[config.mk]
export PLATFORM = asap7
export DESIGN_NAME = rvfi_reorder
export DESIGN_NICKNAME = d
export VERILOG_FILES = /design/src/rtl/rvfi_pkg.sv /design/src/rtl/rvfi_lane_pick.sv /design/src/rtl/rvfi_reorder.sv
export SDC_FILE = /design/constraint.sdc
export NUM_CORES = 2
export LEC_CHECK = 0
export ABC_AREA = 1
export BUFFER_PORTS_ARGS = -buffer_cell BUFx2_ASAP7_75t_R
export CAP_MARGIN = 20
export CORE_MARGIN = 1
export CORE_UTILIZATION = 40
export CORNER = TC
export CTS_CLUSTER_SIZE = 30
export DETAILED_ROUTE_END_ITERATION = 8
export GPL_ROUTABILITY_DRIVEN = 0
export HOLD_SLACK_MARGIN = 10.0
export REMOVE_ABC_BUFFERS = 1
export SLEW_MARGIN = 25
export SYNTH_ARGS = -nofsm -noshare
export SYNTH_HDL_FRONTEND = slang
export SYNTH_SLANG_ARGS = --single-unit
[constraint.sdc]
# times in ps, capacitances in fF
create_clock -name clk -period 1810 [get_ports clk]
set_input_delay 362 -clock clk [delete_from_list [all_inputs] [get_ports clk]]
set_output_delay 362 -clock clk [all_outputs]
set_load 5 [all_outputs]
[src/rtl/rvfi_pkg.sv]
// Shared RVFI types: the single-lane retirement packet and flat-bus lane slicing.
`ifndef RISCV_FORMAL_XLEN
`define RISCV_FORMAL_XLEN 32
`endif
`ifndef RISCV_FORMAL_NRET
`define RISCV_FORMAL_NRET 1
`endif

package rvfi_pkg;

  localparam int unsigned ORDER_W  = 8;
  localparam int unsigned ILEN     = 32;
  localparam int unsigned PKT_XLEN = `RISCV_FORMAL_XLEN;

  // Packet widths follow the build-wide XLEN; module XLEN parameters must agree with it.
  typedef struct packed {
    logic [ORDER_W-1:0]    order;
    logic [ILEN-1:0]       insn;
    logic [4:0]            rs1_addr;
    logic [4:0]            rs2_addr;
    logic [4:0]            rd_addr;
    logic [PKT_XLEN-1:0]   pc_rdata;
    logic [PKT_XLEN-1:0]   post_pc;
    logic [PKT_XLEN-1:0]   rs1_rdata;
    logic [PKT_XLEN-1:0]   rs2_rdata;
    logic [PKT_XLEN-1:0]   rd_wdata;
    logic                  trap;
    logic [PKT_XLEN-1:0]   mem_addr;
    logic [PKT_XLEN/8-1:0] mem_rmask;
    logic [PKT_XLEN/8-1:0] mem_wmask;
    logic [PKT_XLEN-1:0]   mem_rdata;
    logic [PKT_XLEN-1:0]   mem_wdata;
  } rvfi_pkt_t;

  // LSB of lane `lane` in a flat bus whose per-lane field is `width` bits wide.
  function automatic int lane_lsb(input int lane, input int width);
    return lane * width;
  endfunction

endpackage

[src/rtl/rvfi_lane_pick.sv]
// Combinational one-hot select of the lowest candidate lane whose order equals target_i.
// Zero latency, no flow control.
module rvfi_lane_pick
  import rvfi_pkg::*;
#(
  parameter int NRET = 1
) (
  input  logic [NRET-1:0]         cand_i,
  input  logic [NRET*ORDER_W-1:0] order_i,
  input  logic [ORDER_W-1:0]      target_i,
  output logic [NRET-1:0]         sel_o
);

  always_comb begin
    sel_o = '0;
    for (int i = NRET - 1; i >= 0; i--) begin
      if (cand_i[i] && (order_i[lane_lsb(i, ORDER_W) +: ORDER_W] == target_i)) begin
        sel_o    = '0;
        sel_o[i] = 1'b1;
      end
    end
  end

endmodule

[src/rtl/rvfi_reorder.sv]
// Reorders NRET-wide out-of-order RVFI retirements into one in-order packet per cycle.
// 1-cycle latency for the expected order; no backpressure: overflow is flagged and dropped.
module rvfi_reorder
  import rvfi_pkg::*;
#(
  parameter int XLEN  = `RISCV_FORMAL_XLEN,
  parameter int NRET  = `RISCV_FORMAL_NRET,
  parameter int DEPTH = 8
) (
  input  logic                     clk,
  input  logic                     resetn,
  input  logic [NRET-1:0]          rvfi_valid,
  input  logic [NRET*ORDER_W-1:0]  rvfi_order,
  input  logic [NRET*ILEN-1:0]     rvfi_insn,
  input  logic [NRET*5-1:0]        rvfi_rs1_addr,
  input  logic [NRET*5-1:0]        rvfi_rs2_addr,
  input  logic [NRET*5-1:0]        rvfi_rd_addr,
  input  logic [NRET*XLEN-1:0]     rvfi_pc_rdata,
  input  logic [NRET*XLEN-1:0]     rvfi_post_pc,
  input  logic [NRET*XLEN-1:0]     rvfi_rs1_rdata,
  input  logic [NRET*XLEN-1:0]     rvfi_rs2_rdata,
  input  logic [NRET*XLEN-1:0]     rvfi_rd_wdata,
  input  logic [NRET-1:0]          rvfi_trap,
  input  logic [NRET*XLEN-1:0]     rvfi_mem_addr,
  input  logic [NRET*XLEN/8-1:0]   rvfi_mem_rmask,
  input  logic [NRET*XLEN/8-1:0]   rvfi_mem_wmask,
  input  logic [NRET*XLEN-1:0]     rvfi_mem_rdata,
  input  logic [NRET*XLEN-1:0]     rvfi_mem_wdata,
  output logic                     out_valid,
  output logic [ORDER_W-1:0]       out_order,
  output logic [ILEN-1:0]          out_insn,
  output logic [4:0]               out_rs1_addr,
  output logic [4:0]               out_rs2_addr,
  output logic [4:0]               out_rd_addr,
  output logic [XLEN-1:0]          out_pc_rdata,
  output logic [XLEN-1:0]          out_post_pc,
  output logic [XLEN-1:0]          out_rs1_rdata,
  output logic [XLEN-1:0]          out_rs2_rdata,
  output logic [XLEN-1:0]          out_rd_wdata,
  output logic                     out_trap,
  output logic [XLEN-1:0]          out_mem_addr,
  output logic [XLEN/8-1:0]        out_mem_rmask,
  output logic [XLEN/8-1:0]        out_mem_wmask,
  output logic [XLEN-1:0]          out_mem_rdata,
  output logic [XLEN-1:0]          out_mem_wdata,
  output logic [$clog2(DEPTH):0]   occupancy,
  output logic                     err_dup,
  output logic                     err_window
);

  localparam int IW = $clog2(DEPTH);
  localparam int MW = XLEN / 8;

  logic [DEPTH-1:0]   slot_vld_q, slot_vld_d;
  rvfi_pkt_t          slot_q [DEPTH];
  logic [ORDER_W-1:0] expected_q, expected_d;
  logic               out_vld_q, out_vld_d;
  rvfi_pkt_t          out_q, out_d;
  logic [IW:0]        occ_q, occ_d;
  logic               err_dup_q, err_dup_d;
  logic               err_win_q, err_win_d;

  rvfi_pkt_t          lane_pkt [NRET];
  logic [NRET-1:0]    acc, dup, win_err, wr;
  logic [NRET-1:0]    byp_sel;
  rvfi_pkt_t          byp_pkt;
  logic [IW-1:0]      head_idx;
  logic               head_vld, byp_hit;

  for (genvar g = 0; g < NRET; g++) begin : g_lane
    logic [ORDER_W-1:0] diff;
    logic               in_win, occ_hit, lower_hit;
    logic [NRET-1:0]    lower_sel;

    assign lane_pkt[g] = '{
      order:     rvfi_order[lane_lsb(g, ORDER_W) +: ORDER_W],
      insn:      rvfi_insn[lane_lsb(g, ILEN) +: ILEN],
      rs1_addr:  rvfi_rs1_addr[lane_lsb(g, 5) +: 5],
      rs2_addr:  rvfi_rs2_addr[lane_lsb(g, 5) +: 5],
      rd_addr:   rvfi_rd_addr[lane_lsb(g, 5) +: 5],
      pc_rdata:  rvfi_pc_rdata[lane_lsb(g, XLEN) +: XLEN],
      post_pc:   rvfi_post_pc[lane_lsb(g, XLEN) +: XLEN],
      rs1_rdata: rvfi_rs1_rdata[lane_lsb(g, XLEN) +: XLEN],
      rs2_rdata: rvfi_rs2_rdata[lane_lsb(g, XLEN) +: XLEN],
      rd_wdata:  rvfi_rd_wdata[lane_lsb(g, XLEN) +: XLEN],
      trap:      rvfi_trap[g],
      mem_addr:  rvfi_mem_addr[lane_lsb(g, XLEN) +: XLEN],
      mem_rmask: rvfi_mem_rmask[lane_lsb(g, MW) +: MW],
      mem_wmask: rvfi_mem_wmask[lane_lsb(g, MW) +: MW],
      mem_rdata: rvfi_mem_rdata[lane_lsb(g, XLEN) +: XLEN],
      mem_wdata: rvfi_mem_wdata[lane_lsb(g, XLEN) +: XLEN]
    };

    // Mod-256 distance from the head of the window decides in/out of window.
    assign diff    = lane_pkt[g].order - expected_q;
    assign in_win  = diff < ORDER_W'(DEPTH);
    assign occ_hit = slot_vld_q[lane_pkt[g].order[IW-1:0]];

    rvfi_lane_pick #(.NRET(NRET)) u_dup_pick (
      .cand_i   (rvfi_valid & ~({NRET{1'b1}} << g)),
      .order_i  (rvfi_order),
      .target_i (lane_pkt[g].order),
      .sel_o    (lower_sel)
    );
    assign lower_hit = |lower_sel;

    assign acc[g]     = rvfi_valid[g] & in_win & ~occ_hit & ~lower_hit;
    assign dup[g]     = rvfi_valid[g] & in_win & (occ_hit | lower_hit);
    assign win_err[g] = rvfi_valid[g] & ~in_win;
    assign wr[g]      = acc[g] & ~byp_sel[g];
  end

  rvfi_lane_pick #(.NRET(NRET)) u_byp_pick (
    .cand_i   (acc),
    .order_i  (rvfi_order),
    .target_i (expected_q),
    .sel_o    (byp_sel)
  );

  assign byp_hit  = |byp_sel;
  assign head_idx = expected_q[IW-1:0];
  assign head_vld = slot_vld_q[head_idx];

  always_comb begin
    byp_pkt = '0;
    for (int i = 0; i < NRET; i++) begin
      if (byp_sel[i]) byp_pkt = lane_pkt[i];
    end
  end

  // A buffered head and a bypass lane are mutually exclusive: that lane would be a dup.
  always_comb begin
    out_vld_d  = head_vld | byp_hit;
    out_d      = out_q;
    expected_d = expected_q;
    if (head_vld) begin
      out_d      = slot_q[head_idx];
      expected_d = expected_q + 1'b1;
    end else if (byp_hit) begin
      out_d      = byp_pkt;
      expected_d = expected_q + 1'b1;
    end
  end

  always_comb begin
    slot_vld_d = slot_vld_q;
    if (head_vld) slot_vld_d[head_idx] = 1'b0;
    for (int i = 0; i < NRET; i++) begin
      if (wr[i]) slot_vld_d[lane_pkt[i].order[IW-1:0]] = 1'b1;
    end
  end

  always_comb begin
    occ_d = '0;
    for (int s = 0; s < DEPTH; s++) begin
      occ_d = occ_d + (IW+1)'(slot_vld_d[s]);
    end
  end

  assign err_dup_d = err_dup_q | (|dup);
  assign err_win_d = err_win_q | (|win_err);

  always_ff @(posedge clk) begin
    for (int i = 0; i < NRET; i++) begin
      if (wr[i]) slot_q[lane_pkt[i].order[IW-1:0]] <= lane_pkt[i];
    end
  end

  always_ff @(posedge clk or negedge resetn) begin
    if (!resetn) begin
      slot_vld_q <= '0;
      expected_q <= '0;
      out_vld_q  <= 1'b0;
      out_q      <= '0;
      occ_q      <= '0;
      err_dup_q  <= 1'b0;
      err_win_q  <= 1'b0;
    end else begin
      slot_vld_q <= slot_vld_d;
      expected_q <= expected_d;
      out_vld_q  <= out_vld_d;
      out_q      <= out_d;
      occ_q      <= occ_d;
      err_dup_q  <= err_dup_d;
      err_win_q  <= err_win_d;
    end
  end

  assign out_valid     = out_vld_q;
  assign out_order     = out_q.order;
  assign out_insn      = out_q.insn;
  assign out_rs1_addr  = out_q.rs1_addr;
  assign out_rs2_addr  = out_q.rs2_addr;
  assign out_rd_addr   = out_q.rd_addr;
  assign out_pc_rdata  = out_q.pc_rdata;
  assign out_post_pc   = out_q.post_pc;
  assign out_rs1_rdata = out_q.rs1_rdata;
  assign out_rs2_rdata = out_q.rs2_rdata;
  assign out_rd_wdata  = out_q.rd_wdata;
  assign out_trap      = out_q.trap;
  assign out_mem_addr  = out_q.mem_addr;
  assign out_mem_rmask = out_q.mem_rmask;
  assign out_mem_wmask = out_q.mem_wmask;
  assign out_mem_rdata = out_q.mem_rdata;
  assign out_mem_wdata = out_q.mem_wdata;
  assign occupancy     = occ_q;
  assign err_dup       = err_dup_q;
  assign err_window    = err_win_q;

endmodule
Word-level counts from Yosys, hierarchy flattened --
Memories as Yosys holds them, arrays and structs flattened. Index checks and enable logic that the tools add are counted.
Storage, ports and cells: bits in registers 343, bits in latches 0, memory bits (writable) 2560, bits in read-only memories 0, output and inout port bits 327, logic and storage cells 73, memories kept 1
Operators by class: add/sub/neg operators 9, multipliers 0, divide/modulo/power cells 0, $lt $le $gt $ge 5, equal/unequal tests 1, shifts and indexed selects 0, mux-type cells 17, bitwise logic cells 14, reductions and logical operators 4
Memories:
- slot_q | words 8, width 320, read ports 1, clocked after Yosys merged registers in 0, write ports 1, RTL line rvfi_reorder.sv:55 | rvfi_pkt_t slot_q [DEPTH];
Operators with widths (number):
- 2-to-1 mux 320 bit | 2
- 2-to-1 mux 8 bit | 4
- adder 4 x 1 -> 4 bit | 4
- adder 8 x 1 -> 8 bit, second input constant | 1
- bitwise AND 8 bit | 1
- equality test 8 bit | 1
- < comparator 3 x 4 -> 1 bit, second input constant | 2
- < comparator 8 x 4 -> 1 bit, second input constant | 1
- inverter 8 bit | 1
- OR 8 bit | 1
- subtractor 8 bit | 1
- 2-to-1 mux 1 bit | 7
- binary-select mux 1 bit (select 3 bit) | 2
- demux 1 bit (select 3 bit) | 2
- >= comparator 3 x 1 -> 1 bit, second input constant | 2
- bitwise AND 1 bit | 5
- adder 3 x 1 -> 4 bit | 1
- adder 2 x 1 -> 3 bit | 1
- logical AND 1 bit | 3
- inverter 1 bit | 3
- OR 1 bit | 3
- adder 1 x 1 -> 2 bit | 1
- nonzero test 2 bit | 1

Depth between registers and ports, before layout --
word-level depth 16, mapped depth 24

By module --
A second synthesis with hierarchy kept.
Second synthesis, totals: cell total of the unflattened synthesis 13589, area, all modules 1865.482 µm²
Modules (own cells, without submodules):
- rvfi_reorder | times used 1, cells each 13559, area each 1861.283 µm², seq. area each 876.520 µm²
- rvfi_lane_pick | times used 2, cells each 15, area each 2.100 µm², seq. area each 0.000 µm²

Worst setup path after synthesis --
OpenSTA, ideal clock, no wires.
path type in2reg, start input rvfi_order[1], end register occ_q[1] (netlist: occupancy[1]), library setup time 25.0 ps, arrival time 1002.7 ps, required time 1785.0 ps, slack 782.4 ps, stages on the path 23, buffers on the path 4, path through BUFx4f > XOR2x2 > NAND2x1 > AOI21x1 > XOR2x2 > NAND2x1 > NOR2x1 > NAND3x2 > NOR3x2 > AND2x2 > BUFx3 > BUFx3 > BUFx3 > AO21x1 > FAx1 > INVx1 > FAx1 > INVx1 > FAx1 > FAx1 > INVx1 > NAND3x1 > NAND2x1
On the way: cells in the longest elaborated chain, start to end 16, elaborated cells between the ends (all ways) 26, classes of those cells 8 x add/sub; 3 x order compare; 1 x eq/ne; 6 x mux; 6 x bitwise; 2 x reduce/logical
RTL lines:
- from (decl) | RTL line rvfi_reorder.sv:13 | input logic [NRET*ORDER_W-1:0] rvfi_order,
- subtractor 8 bit or binary-select mux 1 bit (select 3 bit) (tied branches) | RTL line rvfi_reorder.sv:95, rvfi_reorder.sv:97
- < comparator 8 x 4 -> 1 bit or 2-to-1 mux 1 bit (tied branches) | RTL line rvfi_reorder.sv:96, rvfi_reorder.sv:97
- bitwise AND 1 bit or inverter 1 bit (tied branches) | RTL line rvfi_reorder.sv:107 | assign acc[g] = rvfi_valid[g] & in_win & ~occ_hit & ~lower_hit;
- bitwise AND 1 bit | RTL line rvfi_reorder.sv:107
- logical AND 1 bit | RTL line rvfi_lane_pick.sv:17 | if (cand_i[i] && (order_i[lane_lsb(i, ORDER_W) +: ORDER_W] == target_i)) begin
- 2-to-1 mux 1 bit | RTL line rvfi_lane_pick.sv:17
- inverter 1 bit | RTL line rvfi_reorder.sv:110 | assign wr[g] = acc[g] & ~byp_sel[g];
- bitwise AND 1 bit | RTL line rvfi_reorder.sv:110
- 2-to-1 mux 8 bit * | RTL line rvfi_reorder.sv:149 | if (wr[i]) slot_vld_d[lane_pkt[i].order[IW-1:0]] = 1'b1;
- via slot_vld_d[0] | RTL line rvfi_reorder.sv:54 | logic [DEPTH-1:0] slot_vld_q, slot_vld_d;
- adder 1 x 1 -> 2 bit * | RTL line rvfi_reorder.sv:156 | occ_d = occ_d + (IW+1)'(slot_vld_d[s]);
- adder 2 x 1 -> 3 bit * | RTL line rvfi_reorder.sv:156
- adder 3 x 1 -> 4 bit * | RTL line rvfi_reorder.sv:156
- adder 4 x 1 -> 4 bit * (4 in series) | RTL line rvfi_reorder.sv:156
- via occ_d[1] | RTL line rvfi_reorder.sv:59 | logic [IW:0] occ_q, occ_d;
- to (signal assigned) | RTL line rvfi_reorder.sv:175 | occ_q <= '0;
- to (signal assigned) | RTL line rvfi_reorder.sv:183 | occ_q <= occ_d;
- to (decl) | RTL line rvfi_reorder.sv:59
The timed path passes the listed nets; every way through them passes the cells marked *. The select of a mux whose other input is x is not followed. A chain may end at the register's enable or synchronous reset.

Final worst setup path --
start input rvfi_order[5], end memory slot_q[7][44] (netlist bit)
On the way: cells in the longest elaborated chain, start to end 10, elaborated cells between the ends (all ways) 11, classes of those cells 1 x add/sub; 1 x order compare; 1 x eq/ne; 3 x mux; 4 x bitwise; 1 x reduce/logical
RTL lines:
- subtractor 8 bit | RTL line rvfi_reorder.sv:95 | assign diff = lane_pkt[g].order - expected_q;
- < comparator 8 x 4 -> 1 bit | RTL line rvfi_reorder.sv:96 | assign in_win = diff < ORDER_W'(DEPTH);
- bitwise AND 1 bit (2 in series) | RTL line rvfi_reorder.sv:107
- logical AND 1 bit | RTL line rvfi_lane_pick.sv:17
- 2-to-1 mux 1 bit | RTL line rvfi_lane_pick.sv:17
- inverter 1 bit | RTL line rvfi_reorder.sv:110
- bitwise AND 1 bit * | RTL line rvfi_reorder.sv:110
- 2-to-1 mux 1 bit * | RTL line rvfi_reorder.sv:165 | if (wr[i]) slot_q[lane_pkt[i].order[IW-1:0]] <= lane_pkt[i];
- 2-to-1 mux 1 bit (not written as such) * | RTL line rvfi_reorder.sv:165
- to (decl) | RTL line rvfi_reorder.sv:55
Mark *: on every way between the ends. The rest lies on a longest branch, timed or not.

==> results by group <==
Placed design
  • I/O Buffers: about 650
  • DP Cell Count: around 15,000
  • Area post-placement: just under 2000 um2
  • Post-DP HPWL: about 27 mm

Detailed routing
  • Via count: around 130k
  • Final ANT Viol Nets: 0
  • Remaining DRCs: 0
  • DR WL/cell: about 3.0 um
  • Initial DRC Count: roughly 2,500
  • Routed wire length: between 40 and 50 mm
  • Avg Vias per Cell: roughly 8.4
  • DR pass1 iterations: 4

Timing
  • Setup_tns: 0 ps
  • Worst Max-Slew Pin Slew: 325.6 ps
  • Hold WS: about 50 ps
  • Final Max Tran Viols: 11
  • Final setup skew: 12.66 ps
  • Worst slew margin: -1.746%
  • RSZ-0062 raised after global routing: false
  • Hold Violations, Final: 0
  • FMAX: about 860 MHz
  • Setup-failing EPs final: 0
  • Final period util: between 60% and 70%
  • Tmin final: approximately 1200 ps

Critical path
  • Critical path data required time: 1913 ps
  • R2R Setup Slk: about 740 ps
  • Family with the most delay on the worst path: buffers and inverters
  • Crit path max-delay cell type: NOR3x2
  • Worst-path fanout max: 54
  • Crit path buffers/inverters: 7
  • FF-to-FF path depth: 18
  • CP peak stage delay: slightly above 80 ps
  • Cell Chain, Critical Path: BUFx2 > XOR2x2 > NAND2x1 > NAND2x1 > OAI21x1 > XOR2x1 > NOR2x1 > NAND3x2 > NOR3x2 > BUFx6f > BUFx24 > AND2x2 > BUFx3 > BUFx3 > BUFx6f > BUFx6f > NAND2x1 > OAI21x1
  • Setup CP Type: input port to flip-flop
  • Reg2reg start: expected_q[1]
  • WP depth: 18
  • Arr. time, crit path: around 1300 ps
  • Startpoint types: input port
  • Worst R2R End: slot_q[7][44]
  • Crit end category: flip-flop

Die
  • Row count: approximately 260
  • Die X: about 70 um
  • Die Area: between 5000 and 6000 um2
  • Die Height: between 70 and 80 um
  • Io pins: 650
  • Initial Util: 40.20%
  • Core area: roughly 5000 um2

Power
  • Max VDD drop: roughly 2.3 mV
  • Power density over the cells: around 4600 nW/um2
  • Leakage: between 1500 and 2000 nW

Logic synthesis
  • Yosys cell types: 39
  • Top cells by area, synth: DFFHQNx1 38%, OAI21x1 13%, NAND2x1 10%, AO21x1 9.2%, DFFASRHQNx1 6.6%
  • Area leader, netlist: DFFHQNx1
  • Synth top area share: roughly two fifths
  • YS warnings: 1
  • Syn avg cell area: about 0.14 um2
  • Seq cells post-synth: a little under 3,000
  • Post-Syn Area: 1957 um2
  • Sequential share of the synthesized area: roughly 45%
  • Gate Count Post-Synth: roughly 14,000

Clocking
  • CTS Buf Count: 166
  • Clock Root Buffer: BUFx16f
  • Clk sinks: 2,902
  • Clock buffer depth: 4
  • Post-CTS setup buffers: 0
  • # hold bufs at CTS: 0
  • H-tree depth: 4
  • CTS resizes: 0
  • CTS tree: built
  • Clock slew at reported path FFs: 16 ps
  • Clock latency on the worst-skew pair: between 100 and 150 ps

Final layout
  • Multi-input gate area: a little over 900 um2
  • Area grow syn2layout: 4.591%
  • Antenna cells: 0
  • Filler Cells Inserted: about 24,000
  • FF/Latch Area: between 800 and 900 um2
  • Finished Core Util: a little over two fifths
  • Nets@finish: approximately 15,000
  • Non-Filler Instances: roughly 15,000
  • Final instance area: approximately 2000 um2
  • Share of cells above drive strength 1: 17.82%

Worst hold path
  • Worst Hold End: slot_q[3][313]
  • Hold_sp: slot_q[3][313]
  • Worst Hold Path Cells: 1
  • Worst hold path class: flip-flop to flip-flop

Run status
  • Status: complete, but fails checks
  • Failing checks: max-slew violations

GRT
  • First-pass GRT wire length: 66.55 mm
  • Grt total ovfl: 0
  • Vias in the first global route: around 110k
  • Aggregate global-route resource usage: between 10 and 15%
  • Largest net degree at the start of global routing: approximately 130

Run
  • # Max-Cap Violations: 0
-- layout by cell type, fill, tap and decap left out, types with 4 or more instances in the layout --
| cell type | count |
|---|---|
| AO21x1 | 2058 |
| DFFASRHQNx1 | 342 |
| BUFx10 | 38 |
| XOR2x2 | 20 |
| AO32x1 | 320 |
| TIEHIx1 | 342 |
| BUFx16f | 23 |
| NAND2x1 | 2275 |
| DFFHQNx1 | 2560 |
| OA211x2 | 289 |
| NOR2x2 | 4 |
| INVx8 | 5 |
| BUFx24 | 180 |
| BUFx3 | 171 |
| BUFx8 | 11 |
| BUFx2 | 675 |
| BUFx6f | 56 |
| AND3x1 | 132 |
| OR3x1 | 486 |
| INVx3 | 15 |
| AOI21x1 | 11 |
| BUFx4f | 21 |
| OAI21x1 | 2106 |
| AND2x2 | 12 |
| INVx4 | 8 |
| FAx1 | 4 |
| INVx1 | 487 |
| OA21x2 | 709 |
| NOR2x1 | 669 |
| NAND2x2 | 301 |
-- flip-flops by register name, summed over array words and instances, names as in the netlist --
| name | cells |
|---|---|
| slot_q | 2560 |
| out_insn | 32 |
| out_mem_addr | 32 |
| out_mem_rdata | 32 |
| out_mem_wdata | 32 |
| out_pc_rdata | 32 |
| out_post_pc | 32 |
| out_rd_wdata | 32 |
| out_rs1_rdata | 32 |
| out_rs2_rdata | 32 |
| expected_q | 8 |
| out_order | 8 |
| slot_vld_q | 8 |
| out_rd_addr | 5 |
| out_rs1_addr | 5 |
| out_rs2_addr | 5 |
| out_mem_rmask | 4 |
| out_mem_wmask | 4 |
| occupancy | 3 |
| err_dup | 1 |
| err_window | 1 |
| out_trap | 1 |
| out_valid | 1 |
-- cells by family after synthesis --
family                     after synthesis  synth area share, %
AOI/OAI and AO/OA                     5497                29.18
xor gates and xnor gates                27               0.2243
adders and majority gates                4              0.04172
buffers and inverters                 2024                7.438
DFF                                   2902                44.77
other                                    2             0.004470
and+or+nand+nor                       3891                18.34
-- report_power, final --
part           internal [mW]  switching [mW]  total [mW]  leakage [nW]
registers               3.21           0.490        3.70           619
clock network           1.10           0.705        1.80           146
logic                   1.86            1.97        3.83          1080
total                   6.17            3.16        9.33          1840
-- routing by layer --
metal / wire length [um] / global-route usage (%)
M4: 3659 / 2.177
M7: 0 / 0
M6: 0 / 0
M2: 19020 / 25.27
M5: 1171 / 1.646
M3: 21010 / 19.86
-- cell type report --
type                    instances  share of cell area [%]
repair buffers                907                   3.990
clock inverters                32                  0.2394
inverters                     496                   1.082
tie cells                     343                  0.7330
well taps                     776                   1.106
multi-input cells            9419                   45.69
flip-flops and latches       2902                   42.81
clock buffers                 269                   4.350
-- through the flow --
step	setup WS (ps)	power, mW
final	642.2	9.335
after global routing	641.1	9.630
after CTS	694.8	9.345
after detailed placement	544.5	7.579
after global placement	545.9	7.567
after floorplan	-12961	8.050
-- Yosys cell counts (all sizes together) --
master / number
FA: 4
XOR2: 21
NOR2: 673
INV: 496
NAND3: 3
AO31: 1
NOR3: 4
OA21: 709
OA211: 289
AO32: 320
AOI21: 11
DFFHQN: 2560
OR4: 1
XNOR2: 6
NAND2: 2576
AND3: 132
BUF: 1528
TIEHI: 1
AO22: 3
TIELO: 1
AND2: 13
OR2: 2
AND5: 1
OAI21: 2106
DFFASRHQN: 342
AO21: 2058
OR3: 486
-- worst max path at each step --
stage                   from  slack (ps)        endpoint
3_3_place_gp   rvfi_order[5]         546  slot_q[0][105]
3_5_place_dp   rvfi_order[5]         545  slot_q[0][215]
5_1_grt        rvfi_order[5]         641   slot_q[7][44]
6_report       rvfi_order[5]         642   slot_q[7][44]
4_1_cts        rvfi_order[5]         695  slot_q[0][215]
2_1_floorplan  expected_q[0]      -12961   expected_q[3]
(Power assumes the default switching activity.)
